==> config.mk <==
export PLATFORM = asap7
export DESIGN_NAME = lane_pulse_arbiter
export DESIGN_NICKNAME = d
export VERILOG_FILES = /design/src/rtl/lane_pulse_arbiter.sv
export SDC_FILE = /design/constraint.sdc
export NUM_CORES = 1
export LEC_CHECK = 0
export ABC_CLOCK_PERIOD_IN_PS = 302
export BUFFER_PORTS_ARGS = -buffer_cell BUFx2_ASAP7_75t_R
export CORE_ASPECT_RATIO = 0.5
export CORE_MARGIN = 1.2
export CORE_UTILIZATION = 53
export CORNER = BC
export CTS_CLUSTER_DIAMETER = 8
export DETAILED_ROUTE_END_ITERATION = 10
export PLACE_DENSITY = 0.71
export REMOVE_ABC_BUFFERS = 1
export SETUP_SLACK_MARGIN = 50.0
export SLEW_MARGIN = 20
export SYNTH_ARGS = -nofsm -noshare
export SYNTH_HDL_FRONTEND = slang
export SYNTH_SLANG_ARGS = --single-unit
==> constraint.sdc <==
# times in ps, capacitances in fF
create_clock -name i_Clk -period 302 [get_ports i_Clk]
set_input_delay 0 -clock i_Clk [delete_from_list [all_inputs] [get_ports i_Clk]]
set_output_delay 0 -clock i_Clk [all_outputs]
set_load 0.5 [all_outputs]
==> src/rtl/lane_pulse_arbiter.sv <==
// Round-robin merge of per-lane rising-edge events into one shaped pulse stream.
// Define LANE_SYNC_EN to insert a 2-flop synchronizer on every i_Lane_Req bit.
module lane_pulse_arbiter #(
  parameter int NUM_LANES  = 4,
  parameter int PULSE_HIGH = 4,
  parameter int PULSE_LOW  = 4,
  parameter int PEND_W     = 3
) (
  input  logic                 i_Clk,
  input  logic                 i_Rst_L,
  input  logic [NUM_LANES-1:0] i_Lane_Req,
  input  logic                 i_Enable,
  output logic                 o_Pulse,
  output logic [NUM_LANES-1:0] o_Grant,
  output logic                 o_Busy,
  output logic [NUM_LANES-1:0] o_Overflow
);

  localparam int LG_W  = (NUM_LANES > 1) ? $clog2(NUM_LANES) : 1;
  localparam int T_MAX = (PULSE_HIGH > PULSE_LOW) ? PULSE_HIGH : PULSE_LOW;
  localparam int TMR_W = $clog2(T_MAX + 1);
  localparam logic [PEND_W-1:0] PEND_MAX  = {PEND_W{1'b1}};
  localparam logic [TMR_W-1:0]  HIGH_LOAD = TMR_W'(PULSE_HIGH - 1);
  localparam logic [TMR_W-1:0]  LOW_LOAD  = TMR_W'(PULSE_LOW - 1);

  typedef enum logic [1:0] {
    ST_IDLE = 2'd0,
    ST_HIGH = 2'd1,
    ST_LOW  = 2'd2
  } state_t;

  function automatic logic [NUM_LANES-1:0] lane_onehot(input logic [LG_W-1:0] idx);
    return {{(NUM_LANES-1){1'b0}}, 1'b1} << idx;
  endfunction

  logic [NUM_LANES-1:0] req_s;
  logic [NUM_LANES-1:0] prev_r;
  logic [NUM_LANES-1:0] event_s;
  logic [NUM_LANES-1:0] nonzero_s;
  logic [NUM_LANES-1:0] dec_s;
  logic [NUM_LANES-1:0] ovf_s;
  logic [LG_W-1:0]      last_grant_r;
  logic [LG_W-1:0]      win_idx_s;
  logic                 win_found_s;
  logic                 grant_fire_s;
  state_t               state_r, state_nxt_s;
  logic [TMR_W-1:0]     tmr_r, tmr_nxt_s;
  logic                 pulse_nxt_s, busy_nxt_s;
  logic [NUM_LANES-1:0] grant_nxt_s;
  logic                 pulse_r, busy_r;
  logic [NUM_LANES-1:0] grant_r;

`ifdef LANE_SYNC_EN
  logic [NUM_LANES-1:0] sync1_r, sync2_r;

  // Two-stage synchronizer for asynchronous lane inputs
  always_ff @(posedge i_Clk or negedge i_Rst_L) begin
    if (!i_Rst_L) begin
      sync1_r <= {NUM_LANES{1'b0}};
      sync2_r <= {NUM_LANES{1'b0}};
    end else begin
      sync1_r <= i_Lane_Req;
      sync2_r <= sync1_r;
    end
  end
  assign req_s = sync2_r;
`else
  assign req_s = i_Lane_Req;
`endif

  // Previous-sample register; reset to 0 so a lane held high counts once
  always_ff @(posedge i_Clk or negedge i_Rst_L) begin
    if (!i_Rst_L) begin
      prev_r <= {NUM_LANES{1'b0}};
    end else begin
      prev_r <= req_s;
    end
  end
  assign event_s = req_s & ~prev_r;

  genvar g;
  generate
    for (g = 0; g < NUM_LANES; g++) begin : g_lane
      logic [PEND_W-1:0] cnt_r;
      logic              ovf_r;

      // Saturating pending counter; a simultaneous event and grant cancel out
      always_ff @(posedge i_Clk or negedge i_Rst_L) begin
        if (!i_Rst_L) begin
          cnt_r <= {PEND_W{1'b0}};
          ovf_r <= 1'b0;
        end else if (event_s[g] && !dec_s[g]) begin
          if (cnt_r == PEND_MAX) begin
            ovf_r <= 1'b1;
          end else begin
            cnt_r <= cnt_r + PEND_W'(1);
          end
        end else if (!event_s[g] && dec_s[g] && (cnt_r != {PEND_W{1'b0}})) begin
          cnt_r <= cnt_r - PEND_W'(1);
        end
      end
      assign nonzero_s[g] = (cnt_r != {PEND_W{1'b0}});
      assign ovf_s[g]     = ovf_r;
    end
  endgenerate

  // Round-robin search starting just after the last granted lane
  always_comb begin
    logic [LG_W-1:0] idx_s;
    win_found_s = 1'b0;
    win_idx_s   = {LG_W{1'b0}};
    idx_s       = {LG_W{1'b0}};
    for (int i = 1; i <= NUM_LANES; i++) begin
      idx_s = LG_W'((int'(last_grant_r) + i) % NUM_LANES);
      if (!win_found_s && nonzero_s[idx_s]) begin
        win_found_s = 1'b1;
        win_idx_s   = idx_s;
      end else begin
        win_found_s = win_found_s;
      end
    end
  end

  assign grant_fire_s = (state_r == ST_IDLE) && i_Enable && win_found_s;
  assign dec_s        = grant_fire_s ? lane_onehot(win_idx_s) : {NUM_LANES{1'b0}};

  // Round-robin pointer; reset value gives lane 0 first priority
  always_ff @(posedge i_Clk or negedge i_Rst_L) begin
    if (!i_Rst_L) begin
      last_grant_r <= LG_W'(NUM_LANES - 1);
    end else if (grant_fire_s) begin
      last_grant_r <= win_idx_s;
    end
  end

  // FSM state and width timer
  always_ff @(posedge i_Clk or negedge i_Rst_L) begin
    if (!i_Rst_L) begin
      state_r <= ST_IDLE;
      tmr_r   <= {TMR_W{1'b0}};
    end else begin
      state_r <= state_nxt_s;
      tmr_r   <= tmr_nxt_s;
    end
  end

  // Next-state logic
  always_comb begin
    state_nxt_s = state_r;
    tmr_nxt_s   = tmr_r;
    case (state_r)
      ST_IDLE: begin
        if (grant_fire_s) begin
          state_nxt_s = ST_HIGH;
          tmr_nxt_s   = HIGH_LOAD;
        end else begin
          state_nxt_s = ST_IDLE;
        end
      end
      ST_HIGH: begin
        if (tmr_r == {TMR_W{1'b0}}) begin
          state_nxt_s = ST_LOW;
          tmr_nxt_s   = LOW_LOAD;
        end else begin
          tmr_nxt_s = tmr_r - TMR_W'(1);
        end
      end
      ST_LOW: begin
        if (tmr_r == {TMR_W{1'b0}}) begin
          state_nxt_s = ST_IDLE;
          tmr_nxt_s   = {TMR_W{1'b0}};
        end else begin
          tmr_nxt_s = tmr_r - TMR_W'(1);
        end
      end
      default: begin
        state_nxt_s = ST_IDLE;
        tmr_nxt_s   = {TMR_W{1'b0}};
      end
    endcase
  end

  // Output decode from the next state so the registered outputs align with it
  always_comb begin
    pulse_nxt_s = (state_nxt_s == ST_HIGH);
    busy_nxt_s  = (state_nxt_s != ST_IDLE);
    grant_nxt_s = {NUM_LANES{1'b0}};
    case (state_nxt_s)
      ST_IDLE: grant_nxt_s = {NUM_LANES{1'b0}};
      default: begin
        if (state_r == ST_IDLE) begin
          grant_nxt_s = lane_onehot(win_idx_s);
        end else begin
          grant_nxt_s = grant_r;
        end
      end
    endcase
  end

  // Registered outputs
  always_ff @(posedge i_Clk or negedge i_Rst_L) begin
    if (!i_Rst_L) begin
      pulse_r <= 1'b0;
      busy_r  <= 1'b0;
      grant_r <= {NUM_LANES{1'b0}};
    end else begin
      pulse_r <= pulse_nxt_s;
      busy_r  <= busy_nxt_s;
      grant_r <= grant_nxt_s;
    end
  end

  assign o_Pulse    = pulse_r;
  assign o_Busy     = busy_r;
  assign o_Grant    = grant_r;
  assign o_Overflow = ovf_s;

endmodule

Yosys cells after proc, flatten, opt, wreduce, memory -nomap -nowiden:

Index checks and enable logic that the tools add are counted.

* flip-flop bits (word level): 33

* add/subtract/negate cells: 13
* $lt $le $gt $ge: 4
* equality and inequality tests: 12
* shift operators: 1
* muxes and demuxes: 39
* bitwise gates (word level): 2
* reduce and logical (&&, ||, !) cells: 49

Operators by type and width (count)
* 2-to-1 mux 3 bit: 15
* logical AND 1 bit: 17
* AND reduction 2 bit: 8
* subtractor 3 x 1 -> 3 bit (second input constant): 5
* adder 3 x 1 -> 3 bit (second input constant): 4
* == test 3 bit (second input constant): 4
* < comparator 2 x 3 -> 1 bit (second input constant): 4
* 2-to-1 mux 2 bit: 6
* 2-to-1 mux 4 bit: 3
* nonzero test 2 bit: 6
* nonzero test 3 bit: 4
* logical NOT 1 bit: 11
* != test 2 bit (second input constant): 5
* 2-to-1 mux 1 bit: 9
* case mux 3 bit (3 select lines): 1
* binary-select mux 1 bit (select 2 bit): 4
* case mux 2 bit (3 select lines): 1
* adder 2 x 1 -> 2 bit (second input constant): 2
* adder 2 bit (second input constant): 2
* AND 4 bit: 1
* == test 2 x 1 -> 1 bit (second input constant): 2
* logical NOT 2 bit: 2
* NOT 4 bit: 1
* left shift 1 x 2 -> 4 bit (first input constant): 1
* other kinds (2): 2

Depth between registers and ports, before layout:

Gate-level depths: netlist of run 1.

* depth in word-level cells: 19
* depth in mapped cells: 8
* mapped depth without buffers: 6

Worst setup path before layout of run 1:

OpenSTA, ideal clock, no wires.

* kind: register -> register
* from: register g_lane[0].cnt_r[1]
* to: register g_lane[0].cnt_r[1]
* setup time: 15.2 ps
* data arrival time: 215.3 ps
* required time: 286.8 ps
* setup slack: 71.5 ps
* stages on the path, launching flop included: 8
* path buffers: 1
* cells stage by stage: DFFASRHQNx1 AND3x1 OA211x2 OR3x1 BUFx3 OR4x2 XNOR2x1 OAI21x1

* cells in the longest elaborated chain, start to end: 19
* elaborated cells on any way between the ends: 39

Ends and longest elaborated chain
* start, declared: RTL line 84 `logic [PEND_W-1:0] cnt_r;`
* start signal, assigned: RTL line 90 `cnt_r <= {PEND_W{1'b0}};`
* start signal, assigned: RTL line 96 `cnt_r <= cnt_r + PEND_W'(1);`
* start signal, assigned: RTL line 99 `cnt_r <= cnt_r - PEND_W'(1);`
* nonzero test 3 bit: RTL line 98, 102
* binary-select mux 1 bit (select 2 bit): RTL line 115 `if (!win_found_s && nonzero_s[idx_s]) begin`
* 2-to-1 mux 1 bit (not written as such): RTL line 115
* 2-to-1 mux 1 bit: RTL line 115
* logical NOT 1 bit: RTL line 115
* logical AND 1 bit: RTL line 115
* 2-to-1 mux 1 bit: RTL line 115
* logical NOT 1 bit: RTL line 115
* [3 not listed]
* logical AND 1 bit: RTL line 115
* 2-to-1 mux 2 bit / 2-to-1 mux 1 bit (equally long branches): RTL line 115
* left shift 1 x 2 -> 4 bit / logical AND 1 bit (equally long branches): RTL line 33, 124
* 2-to-1 mux 4 bit: RTL line 125 `assign dec_s = grant_fire_s ? lane_onehot(win_idx_s) : {NUM_LANES{1'b0}};`
* logical NOT 1 bit / logical AND 1 bit (equally long branches): RTL line 92, 98
* logical AND 1 bit, on equally long branches: RTL line 92, 98
* != test 2 bit (no line) / nonzero test 2 bit (equally long branches)
* AND reduction 2 bit (no line)

Parallel ways exist; a longest one is shown, timed or not. The select of a mux whose other input is x is not followed.
A chain may end at the register's enable or synchronous reset.

Final worst setup path of run 1:

* from: register g_lane[0].cnt_r[0]
* to: register g_lane[0].cnt_r[1]

Same word-level chain as after synthesis.

==> flow_metrics.tcl, run 1 <==
set metrics [dict create \
    status "complete, no violations" \
    hp-class "in2reg" \
    top_layer_used "M5" \
    grt_pass1_vias 1788 \
    syn_area_per_cell_sq_um 0.145 \
    setup_tns_ps 0 \
    synth_cell_types 36 \
    setup.worst_path.end_class "flip-flop" \
    rsz0062_at_grt "false" \
    clock.fmax_ghz 4.12 \
    p_leak_nw 18.2 \
    design_area_sq_um 34.5 \
    nFillCells 280 \
    core_sq_um 49.9 \
    tightestPinTransition_ps 95.6 \
    routed_wl_microns 482 \
    cts.htree.levels 2 \
    cts_buffers 5 \
    cts-root-buf "BUFx2" \
    wl_per_cell_microns 1.56 \
    initial_core_util_pct 56.4 \
    ctsLongestPathBuffers 2 \
    dr_wl_m3_microns 222 \
    crit_fanout 8 \
    fin_crit_sh_pct 80.5 \
    hold_viol_final 0 \
    yosys_warnings 1 \
    cts_tree "built" \
    die_area_sq_um 95.9 \
    rows 18 \
    vias_per_cell 6.40 \
    pin_count 17 \
    syn-cell-area_sq_um 28.1 \
    p_total_mw 0.789 \
    ir_drop_v 0.00803 \
    setup_viol 0 \
    drt-m2-wl_microns 210 \
    dieHeight_microns 7.55 \
    yosysMostFrequentCell "DFFASRHQNx1" \
    drc 0 \
    cts.sinks 32 \
    ys_top_cells_by_count "DFFASRHQNx1, INVx1, NAND2x1" \
    n_antenna_cell 0 \
    cp-start-kind "flip-flop" \
    hpwl_microns 331 \
    port_buffers 16 \
    pwr_density_cell_nw_per_um2 22900 \
    placed_cell_area_sq_um 30.7 \
    synth_top_flop_cell "DFFASRHQNx1" \
    clk_pin_slew_worst_paths_ps 23 \
    drv_cap 0 \
    place_congestion 0.558 \
    slew_headroom_pct 70.1 \
    ys_ff_latch 32 \
    critical_path_class "reg2reg" \
    async_flop_share_pct 100 \
    nets 279 \
    wl_m4_microns 39 \
    critical_path_required_ps 328 \
    synth_top_cell_by_area "DFFASRHQNx1" \
    vias 1978 \
    syn_to_final_growth_pct 22.5 \
    grt-ovfl-total 0 \
    fin_crit_ps 243 \
    die_w_microns 12.7 \
    post_cts_resized 0 \
    clock_latency_ps 37 \
    grt_start_max_net_pins 31 \
    ant_nets 0 \
    firstDrtPassIters 4 \
    syn_inst 194 \
    ys_top_cells_by_area "DFFASRHQNx1, NAND2x1, OAI21x1" \
    first_iter_violations 37 \
    grt_pass1_wl_microns 822 \
    skew_ps 3.35 \
    synth-seq-area-share_pct 43.1 \
    cp.arrival_ps 269 \
    drv_slew 0 \
    synth_top_area_share_pct 43.1 \
    grt_use_total_pct 6.43 \
    drive_gt1_share_pct 35.9 \
]
[cell usage in the layout (no fill, tap or decap), drive strengths merged, types with 6 or more instances in the layout]
cell,netlist,final
INV,26,27
NOR2,9,9
AND3,12,12
OR4,7,7
BUF,12,59
OAI21,10,10
DFFASRHQN,32,32
NAND2,18,18
AO21,6,6
TIEHI,1,32
OA21,10,10
[kinds of logic after synthesis]
logic type	synth area share (%)
flops	43.1
xor+xnor	1.81
simple gates	22.7
buf+inv	7.77
other cells	0.155
compound gates	24.5
[layout make-up]
type	instances	area (sq um)	share of cell area [%]
multi-input combinational	123	13.8	40.0
sequential	32	12.1	35.2
timing repair buffer	52	4.20	12.2
tie	32	1.40	4.06
inverter	26	1.14	3.30
tap	36	1.05	3.04
clock buffer	7	0.714	2.07
clock inverter	1	0.0729	0.211
[worst paths after layout]
kind	start	end	slack, ps	depth (start not counted)
min in group asynchronous	i_Rst_L	last_grant_r[0]$_DFFE_PN1P_	11	6
max in group asynchronous	i_Rst_L	tmr_r[1]$_DFFE_PN0P_	245	6
worst min-delay path	i_Lane_Req[2]	prev_r[2]$_DFF_PN0_	9	5
worst max-delay path	g_lane[0].cnt_r[0]$_DFFE_PN0P_	g_lane[0].cnt_r[1]$_DFFE_PN0P_	59	6
worst min register to register	tmr_r[2]$_DFFE_PN0P_	tmr_r[2]$_DFFE_PN0P_	37	1
worst max register to register	g_lane[0].cnt_r[0]$_DFFE_PN0P_	g_lane[0].cnt_r[1]$_DFFE_PN0P_	59	6
[timing repair]
item                       in CTS  in global routing
hold buffers                   24                  0
setup buffers                   0                 12
hold endpoints to repair       42                  0
setup endpoints to repair       0                  8
[where the power goes]
group	switching (mW)	leakage, nW	internal (mW)
sequential	0.0511	3.85	0.212
combinational	0.223	13.8	0.194
clock	0.0551	0.571	0.0537
total	0.329	18.2	0.460
[per-layer routing]
| layer | global-route usage [%] | up-vias |
|---|---|---|
| M1 | - | 784 |
| M2 | 16.3 | 1093 |
| M3 | 11.6 | 88 |
| M4 | 2.38 | 13 |
| M5 | 1.26 | 0 |
| M6 | 0 | 0 |
| M7 | 0 | - |
[critical path: stages (launching register included)]
cell,delay [ps]
DFFASRHQNx1,60
AND3x1,24
OA211x2,33
OR3x1,38
OR4x2,45
XNOR2x1,19
OAI21x1,9
[stage by stage]
step | setup WS, ps | instances | utilization, % | hold slack, ps
after floorplan | 68.8 | 213 | - | -25.8
after global placement | 58.8 | 265 | 61.5 | 2.43
after detailed placement | 55.4 | 265 | 61.5 | 2.60
after CTS | 51.3 | 297 | 66.6 | 7.53
after global routing | 52.8 | 309 | 69.2 | 7.89
final | 59.0 | 309 | 69.2 | 8.73
[registers in the layout (all words and copies together) (netlist names)]
name          flops
g_lane.cnt_r     12
g_lane.ovf_r      4
last_grant_r      2
o_Busy            1
o_Grant           4
prev_r            4
state_r           2
tmr_r             3
(Power assumes the default switching activity.)
==> run 2: changes to the inputs <==
--- a/config.mk
+++ b/config.mk
@@ -5,7 +5,8 @@
 export SDC_FILE = /design/constraint.sdc
 export NUM_CORES = 1
 export LEC_CHECK = 0
-export ABC_CLOCK_PERIOD_IN_PS = 302
+export ABC_AREA = 1
+export ABC_CLOCK_PERIOD_IN_PS = 230
 export BUFFER_PORTS_ARGS = -buffer_cell BUFx2_ASAP7_75t_R
 export CORE_ASPECT_RATIO = 0.5
 export CORE_MARGIN = 1.2
@@ -13,7 +14,7 @@
 export CORNER = BC
 export CTS_CLUSTER_DIAMETER = 8
 export DETAILED_ROUTE_END_ITERATION = 10
-export PLACE_DENSITY = 0.71
+export PLACE_DENSITY = 0.7
 export REMOVE_ABC_BUFFERS = 1
 export SETUP_SLACK_MARGIN = 50.0
 export SLEW_MARGIN = 20
==> constraint.sdc (replaced) <==
# times in ps, capacitances in fF
create_clock -name i_Clk -period 230 [get_ports i_Clk]
set_input_delay 0 -clock i_Clk [delete_from_list [all_inputs] [get_ports i_Clk]]
set_output_delay 0 -clock i_Clk [all_outputs]
set_load 0.5 [all_outputs]
==> run 2 against run 1 <==
The flow now finishes with violations (negative setup slack). Die area is 15% higher. Sequential share of layout area decreased by 9.9 points. Global-route usage increased by 1.1 points. Synthesized cell count rose by 26%. Via count is 29% higher. Final cell count is 41% higher. Combinational power increased to 4.5 times the previous value.
==> flow_metrics.tcl, run 2 <==
set metrics [dict create \
    status "finished, violations left" \
    violations "negative setup slack" \
    drive_gt1_share_pct 45.6 \
    grt_start_max_net_pins 31 \
    hpwl_microns 504 \
    first_iter_violations 38 \
    pwr_density_cell_nw_per_um2 49900 \
    syn-cell-area_sq_um 33.8 \
    n_antenna_cell 0 \
    placed_cell_area_sq_um 42.0 \
    ant_nets 0 \
    critPathBufInv 3 \
    clk_pin_slew_worst_paths_ps 16 \
    drt-m2-wl_microns 269 \
    gr-usage-m2_pct 17.0 \
    crit_fanout 6 \
    synth_top_area_share_pct 35.9 \
    ir_drop_v 0.0237 \
    slew_headroom_pct 68.7 \
    clock_latency_ps 41 \
    drv_slew 0 \
    setup.worst_path.end_class "flip-flop" \
    syn_inst 245 \
    synth-seq-area-share_pct 35.9 \
    worst_slack_ps -45.5 \
    largest-register "g_lane.cnt_r" \
    port_buffers 16 \
    pin_count 17 \
    initial_core_util_pct 55.7 \
    ys_ff_latch 32 \
    p_leak_nw 27.0 \
    clock.fmax_ghz 3.63 \
    ys_top_cells_by_area "DFFASRHQNx1, OAI21x1, NAND3x1" \
    yosys_warnings 1 \
    fin_crit_ps 275 \
    die_w_microns 13.7 \
    dr_wl_m3_microns 330 \
    synth_top_flop_cell "DFFASRHQNx1" \
    firstDrtPassIters 3 \
    fin_crit_sh_pct 120 \
    p_total_mw 2.39 \
    drc 0 \
    cp_top_family "simple AND/OR/NAND/NOR gates" \
    grt_pass1_wl_mm 1.09 \
    drv_cap 0 \
    cp-start-kind "flip-flop" \
    grt_pass1_vias 2442 \
    grt_use_m3_pct 15.4 \
    vias_per_cell 5.86 \
    final_common_cell "BUFx3" \
    cts-root-buf "BUFx4" \
    grt_use_total_pct 7.54 \
    wl_m4_microns 49 \
    syn_area_per_cell_sq_um 0.138 \
    cts.htree.levels 2 \
    cts_tree "built" \
    whs_ps 5.19 \
    hp-class "in2reg" \
    design_area_sq_um 47.9 \
    cp.arrival_ps 304 \
    use_m4_pct 2.64 \
    place_congestion 0.583 \
    tightestPinTransition_ps 100 \
    layout_common_cells "BUFx3, BUFx2, DFFASRHQNx1, TIEHIx1, INVx1" \
    rows 20 \
    ctsLongestPathBuffers 2 \
    nets 403 \
    setup_viol 20 \
    grt-ovfl-total 0 \
    grt.busiest_layer "M2" \
    nFillCells 278 \
    crit_slowest_cell "DFFASRHQNx1" \
    wl_per_cell_microns 1.51 \
    routed_wl_microns 662 \
    die_area_sq_um 110 \
    critical_path_class "reg2reg" \
    rsz0062_at_grt "true" \
    max_stage_delay_ps 43 \
    cp_cell_sequence "BUFx6f -> BUFx6f -> OAI21x1 -> AOI21x1 -> NOR2x2 -> NAND2x2 -> NOR2x1 -> OAI21x1 -> NAND2x1 -> OAI21x1 -> BUFx6f -> NOR2x2 -> NOR2x1 -> NAND3x1 -> NAND2x1" \
    cts.sinks 32 \
    async_flop_share_pct 100 \
    skew_ps 2.46 \
    dieHeight_microns 8.05 \
    hold_viol_final 0 \
    ys_top_cells_by_count "INVx1, DFFASRHQNx1, OAI21x1" \
    cts_buffers 5 \
    critical_path_required_ps 258 \
    largest_reg_flops 12 \
    synth_top_cell_by_area "DFFASRHQNx1" \
    vias 2559 \
    synth_cell_types 29 \
    yosysMostFrequentCell "INVx1" \
    core_sq_um 60.7 \
    syn_to_final_growth_pct 41.8 \
]
run 2: cell types whose count changed after synthesis, moves of 7 or more:
| cell | change |
|---|---|
| AND3x1 | -11 |
| AO21x1 | +8 |
| AND2x2 | +7 |
| NAND2x1 | +8 |
| NAND3x1 | +15 |
| OA21x2 | -8 |
| NOR2x1 | +15 |
| OAI21x1 | +18 |
| INVx1 | +12 |
| AOI21x1 | +10 |
run 2: repair_timing:
action	CTS	global route
pin swaps	25	23
hold buffers	23	0
setup buffers	12	9
hold endpoints to repair	38	0
setup endpoints to repair	27	27
resized for setup	20	9
run 2: worst paths after layout:
path,from,to,slack (ps),depth (start not counted)
max reg2reg,last_grant_r[0]$_DFFE_PN1P_,g_lane[0].cnt_r[2]$_DFFE_PN0P_,-45,15
min in group asynchronous,i_Rst_L,last_grant_r[1]$_DFFE_PN1P_,9,6
min reg2reg,tmr_r[2]$_DFFE_PN0P_,tmr_r[2]$_DFFE_PN0P_,37,1
max in group asynchronous,i_Rst_L,g_lane[3].cnt_r[0]$_DFFE_PN0P_,175,6
max,last_grant_r[0]$_DFFE_PN1P_,g_lane[0].cnt_r[2]$_DFFE_PN0P_,-45,15
min,i_Lane_Req[3],prev_r[3]$_DFF_PN0_,5,5
run 2: cells by family (layout without fill, tap and decap cells):
logic type	count (synthesis)	count (layout)	share of synthesized area (%)
buffers and inverters	48	169	7.77
and+or+nand+nor	90	90	29.1
DFF	32	32	35.9
AOI/OAI and AO/OA	64	64	22.3
other	1	32	0.129
xor gates and xnor gates	10	10	4.79
run 2: power by group:
| group | internal (mW) | leakage (nW) | total, mW | switching (mW) |
|---|---|---|---|---|
| clock network | 0.0889 | 0.701 | 0.163 | 0.0738 |
| logic | 0.885 | 22.5 | 1.86 | 0.978 |
| registers | 0.315 | 3.75 | 0.367 | 0.0515 |
run 2: layer usage:
layer | vias to the layer above | part of all wire [%]
M1 | 1046 | -
M2 | 1395 | 41
M3 | 102 | 50
M4 | 16 | 7.4
M5 | 0 | 1.8
M6 | 0 | 0
M7 | - | 0
run 2: per-stage QoR:
stage | TNS [ps] | cells | util [%] | setup slack (ps)
2_1_floorplan | -1533 | 269 | - | -92.0
3_3_place_gp | -622 | 385 | 69.2 | -41.4
3_5_place_dp | -699 | 385 | 69.2 | -48.7
4_1_cts | -671 | 428 | 76.8 | -42.9
5_1_grt | -869 | 437 | 79.0 | -54.0
6_report | -709 | 437 | 79.0 | -45.5
run 2: area by class of cell:
class / count / area [sq um] / share of cell area (%)
multi-input combinational: 164 / 19.7 / 41.1
sequential: 32 / 12.1 / 25.3
timing repair buffer: 120 / 10.7 / 22.2
inverter: 41 / 2.00 / 4.17
tie: 32 / 1.40 / 2.92
tap: 40 / 1.17 / 2.43
clock buffer: 7 / 0.816 / 1.70
clock inverter: 1 / 0.0729 / 0.152
run 2: worst min-delay path, stage by stage:
cell   delay (ps)
BUFx2          11
BUFx2          12
BUFx2          12
BUFx2          12
BUFx2          12
==> run 3: changes to the inputs <==
--- a/config.mk
+++ b/config.mk
@@ -10,11 +10,11 @@
 export BUFFER_PORTS_ARGS = -buffer_cell BUFx2_ASAP7_75t_R
 export CORE_ASPECT_RATIO = 0.5
 export CORE_MARGIN = 1.2
-export CORE_UTILIZATION = 53
+export CORE_UTILIZATION = 60
 export CORNER = BC
 export CTS_CLUSTER_DIAMETER = 8
 export DETAILED_ROUTE_END_ITERATION = 10
-export PLACE_DENSITY = 0.7
+export PLACE_DENSITY = 0.78
 export REMOVE_ABC_BUFFERS = 1
 export SETUP_SLACK_MARGIN = 50.0
 export SLEW_MARGIN = 20
==> run 3 against run 2 <==
Sequential cell count unchanged. Register-to-register slack about the same. Critical path type unchanged. First-iteration DRC count decreased by 11%. Largest cell class unchanged. Sequential power about the same. Die area decreased by 9.0%. Total power decreased by 2.6%. Count of clock-buffer cells in the layout unchanged. Clock power decreased by 14%. The flow still finishes with violations (negative setup slack). Highest routed layer unchanged. Largest power group unchanged. Sequential share of layout area increased by 0.66 points.
==> flow_metrics.tcl, run 3 (same netlist as run 2, synthesis figures left out) <==
set metrics [dict create \
    drv_cap 0 \
    cts.sinks 32 \
    p_leak_nw 25.7 \
    layout.cells.non_filler 425 \
    r2r-start "last_grant_r[0]$_DFFE_PN1P_" \
    whs_ps 7.14 \
    critical_path_required_ps 258 \
    cts-root-buf "BUFx2" \
    vias_per_cell 6.16 \
    nets 393 \
    clk_pin_slew_worst_paths_ps 23 \
    dp_cells 378 \
    port_buffers 16 \
    critical_path_class "reg2reg" \
    setup_viol 22 \
    first_iter_violations 34 \
    max_stage_delay_ps 45 \
    drt-m2-wl_microns 253 \
    worst_slack_ps -46.8 \
    cpMostUsedCell "NAND2x1" \
    syn_to_final_growth_pct 38.2 \
    die_area_sq_um 100 \
    crit_start "last_grant_r[0]$_DFFE_PN1P_" \
    tightestPinTransition_ps 104 \
    cts_buffers 5 \
    rows 19 \
    largest-register "g_lane.cnt_r" \
    r2r_slack_ps -47 \
    pin_count 17 \
    place_congestion 0.554 \
    rsz0062_at_grt "true" \
    slew_headroom_pct 67.5 \
    cp_cell_sequence "BUFx6f -> INVx4 -> OAI21x1 -> NAND2x1 -> NOR2x2 -> INVx1 -> NAND2x1 -> NAND2x1 -> OAI21x1 -> BUFx6f -> BUFx3 -> NAND3x1 -> NAND3x1 -> NAND2x1 -> NAND3x1 -> NAND2x1" \
    status "finished, violations left" \
    worstHoldStart "i_Lane_Req[3]" \
    cp-start-kind "flip-flop" \
    ant_nets 0 \
    initial_core_util_pct 62.6 \
    reg2reg_depth 16 \
    clock.fmax_ghz 3.61 \
    worstSetupEndpoint "g_lane[2].cnt_r[2]$_DFFE_PN0P_" \
    routed_wl_microns 702 \
    largest_reg_flops 12 \
    fin_crit_sh_pct 120 \
    fin_crit_ps 277 \
    grt_pass1_vias 2550 \
    drc 0 \
    crit_fanout 6 \
    wl_per_cell_microns 1.65 \
    core_sq_um 54.0 \
    violations "negative setup slack" \
    grt_start_max_net_pins 31 \
    clock_latency_ps 39 \
    p_total_mw 2.33 \
    final_common_cell "BUFx3" \
    cp.arrival_ps 304 \
    wl_m4_microns 69 \
    grt_use_total_pct 9.16 \
    layout_common_cells "BUFx3, BUFx2, INVx1" \
    worstReg2RegEnd "g_lane[2].cnt_r[2]$_DFFE_PN0P_" \
    dr_wl_m3_microns 365 \
    top_layer_used "M5" \
    hpwl_microns 500 \
    die_w_microns 13.0 \
    n_antenna_cell 0 \
    cts.htree.levels 2 \
    vias 2618 \
    crit_slowest_cell "DFFASRHQNx1" \
    cts_tree "built" \
    dieHeight_microns 7.71 \
    ir_drop_v 0.0215 \
    firstDrtPassIters 3 \
    grt-ovfl-total 0 \
    ctsLongestPathBuffers 2 \
    skew_ps 3.33 \
    drive_gt1_share_pct 43.2 \
    drv_slew 0 \
    hp-class "in2reg" \
    pwr_density_cell_nw_per_um2 49900 \
    grt_pass1_wl_mm 1.17 \
    setup.worst_path.end_class "flip-flop" \
    hold_viol_final 0 \
]
run 3: final cells by class:
class / count / area [sq um]
Inverter: 41 / 1.94
Timing Repair Buffer: 110 / 9.61
Clock inverter: 1 / 0.0729
Tap cell: 38 / 1.11
Sequential cell: 32 / 12.1
Tie cell: 32 / 1.40
Clock buffer: 7 / 0.671
Multi-Input combinational cell: 164 / 19.8
Fill cell: 212 / 7.32
run 3: worst min path at each step:
| stage | end | slack, ps | cells after the start |
|---|---|---|---|
| final | prev_r[3]$_DFF_PN0_ | 7 | 5 |
| after global placement | prev_r[1]$_DFF_PN0_ | 2 | 1 |
| after floorplan | last_grant_r[0]$_DFFE_PN1P_ | -26 | 0 |
| after global routing | prev_r[3]$_DFF_PN0_ | 5 | 5 |
| after CTS | prev_r[3]$_DFF_PN0_ | 6 | 5 |
| after detailed placement | prev_r[0]$_DFF_PN0_ | 2 | 1 |
run 3: critical path, delay by kind of cell (launching register included):
| family | cells | cell delay (ps) |
|---|---|---|
| compound gates | 2 | 29 |
| flops | 1 | 45 |
| simple gates | 9 | 111 |
| buf+inv | 5 | 75 |
run 3: timing repair:
action                                 in CTS  in global routing
setup endpoints to repair                  27                 27
pin swaps                                  27                  7
setup buffers                               9                  7
resized for setup                          14                  3
hold buffers                               23                  0
endpoints found under the hold margin      37                  0
run 3: power breakdown:
part | leakage [nW] | internal (mW) | switching (mW) | total [mW]
clock | 0.538 | 0.0662 | 0.0737 | 0.140
combinational | 21.4 | 0.846 | 0.978 | 1.82
sequential | 3.75 | 0.314 | 0.0525 | 0.366
run 3: routing by layer:
layer / up-vias / track usage [%]
M1: 1020 / -
M4: 18 / 2.72
M3: 146 / 19.2
M6: 0 / 0
M5: 0 / 1.80
M7: - / 0
M2: 1434 / 20.7
run 3: per-stage QoR:
| step | util [%] | instance area, sq um | TNS, ps | setup slack [ps] |
|---|---|---|---|---|
| 6_report | 86.5 | 46.7 | -739 | -46.8 |
| 5_1_grt | 86.5 | 46.7 | -929 | -55.2 |
| 4_1_cts | 85.1 | 46.0 | -604 | -40.0 |
| 3_5_place_dp | 77.1 | 41.7 | -611 | -44.7 |
| 3_3_place_gp | 77.1 | 41.7 | -554 | -38.5 |
| 2_1_floorplan | - | 34.4 | -1533 | -92.0 |
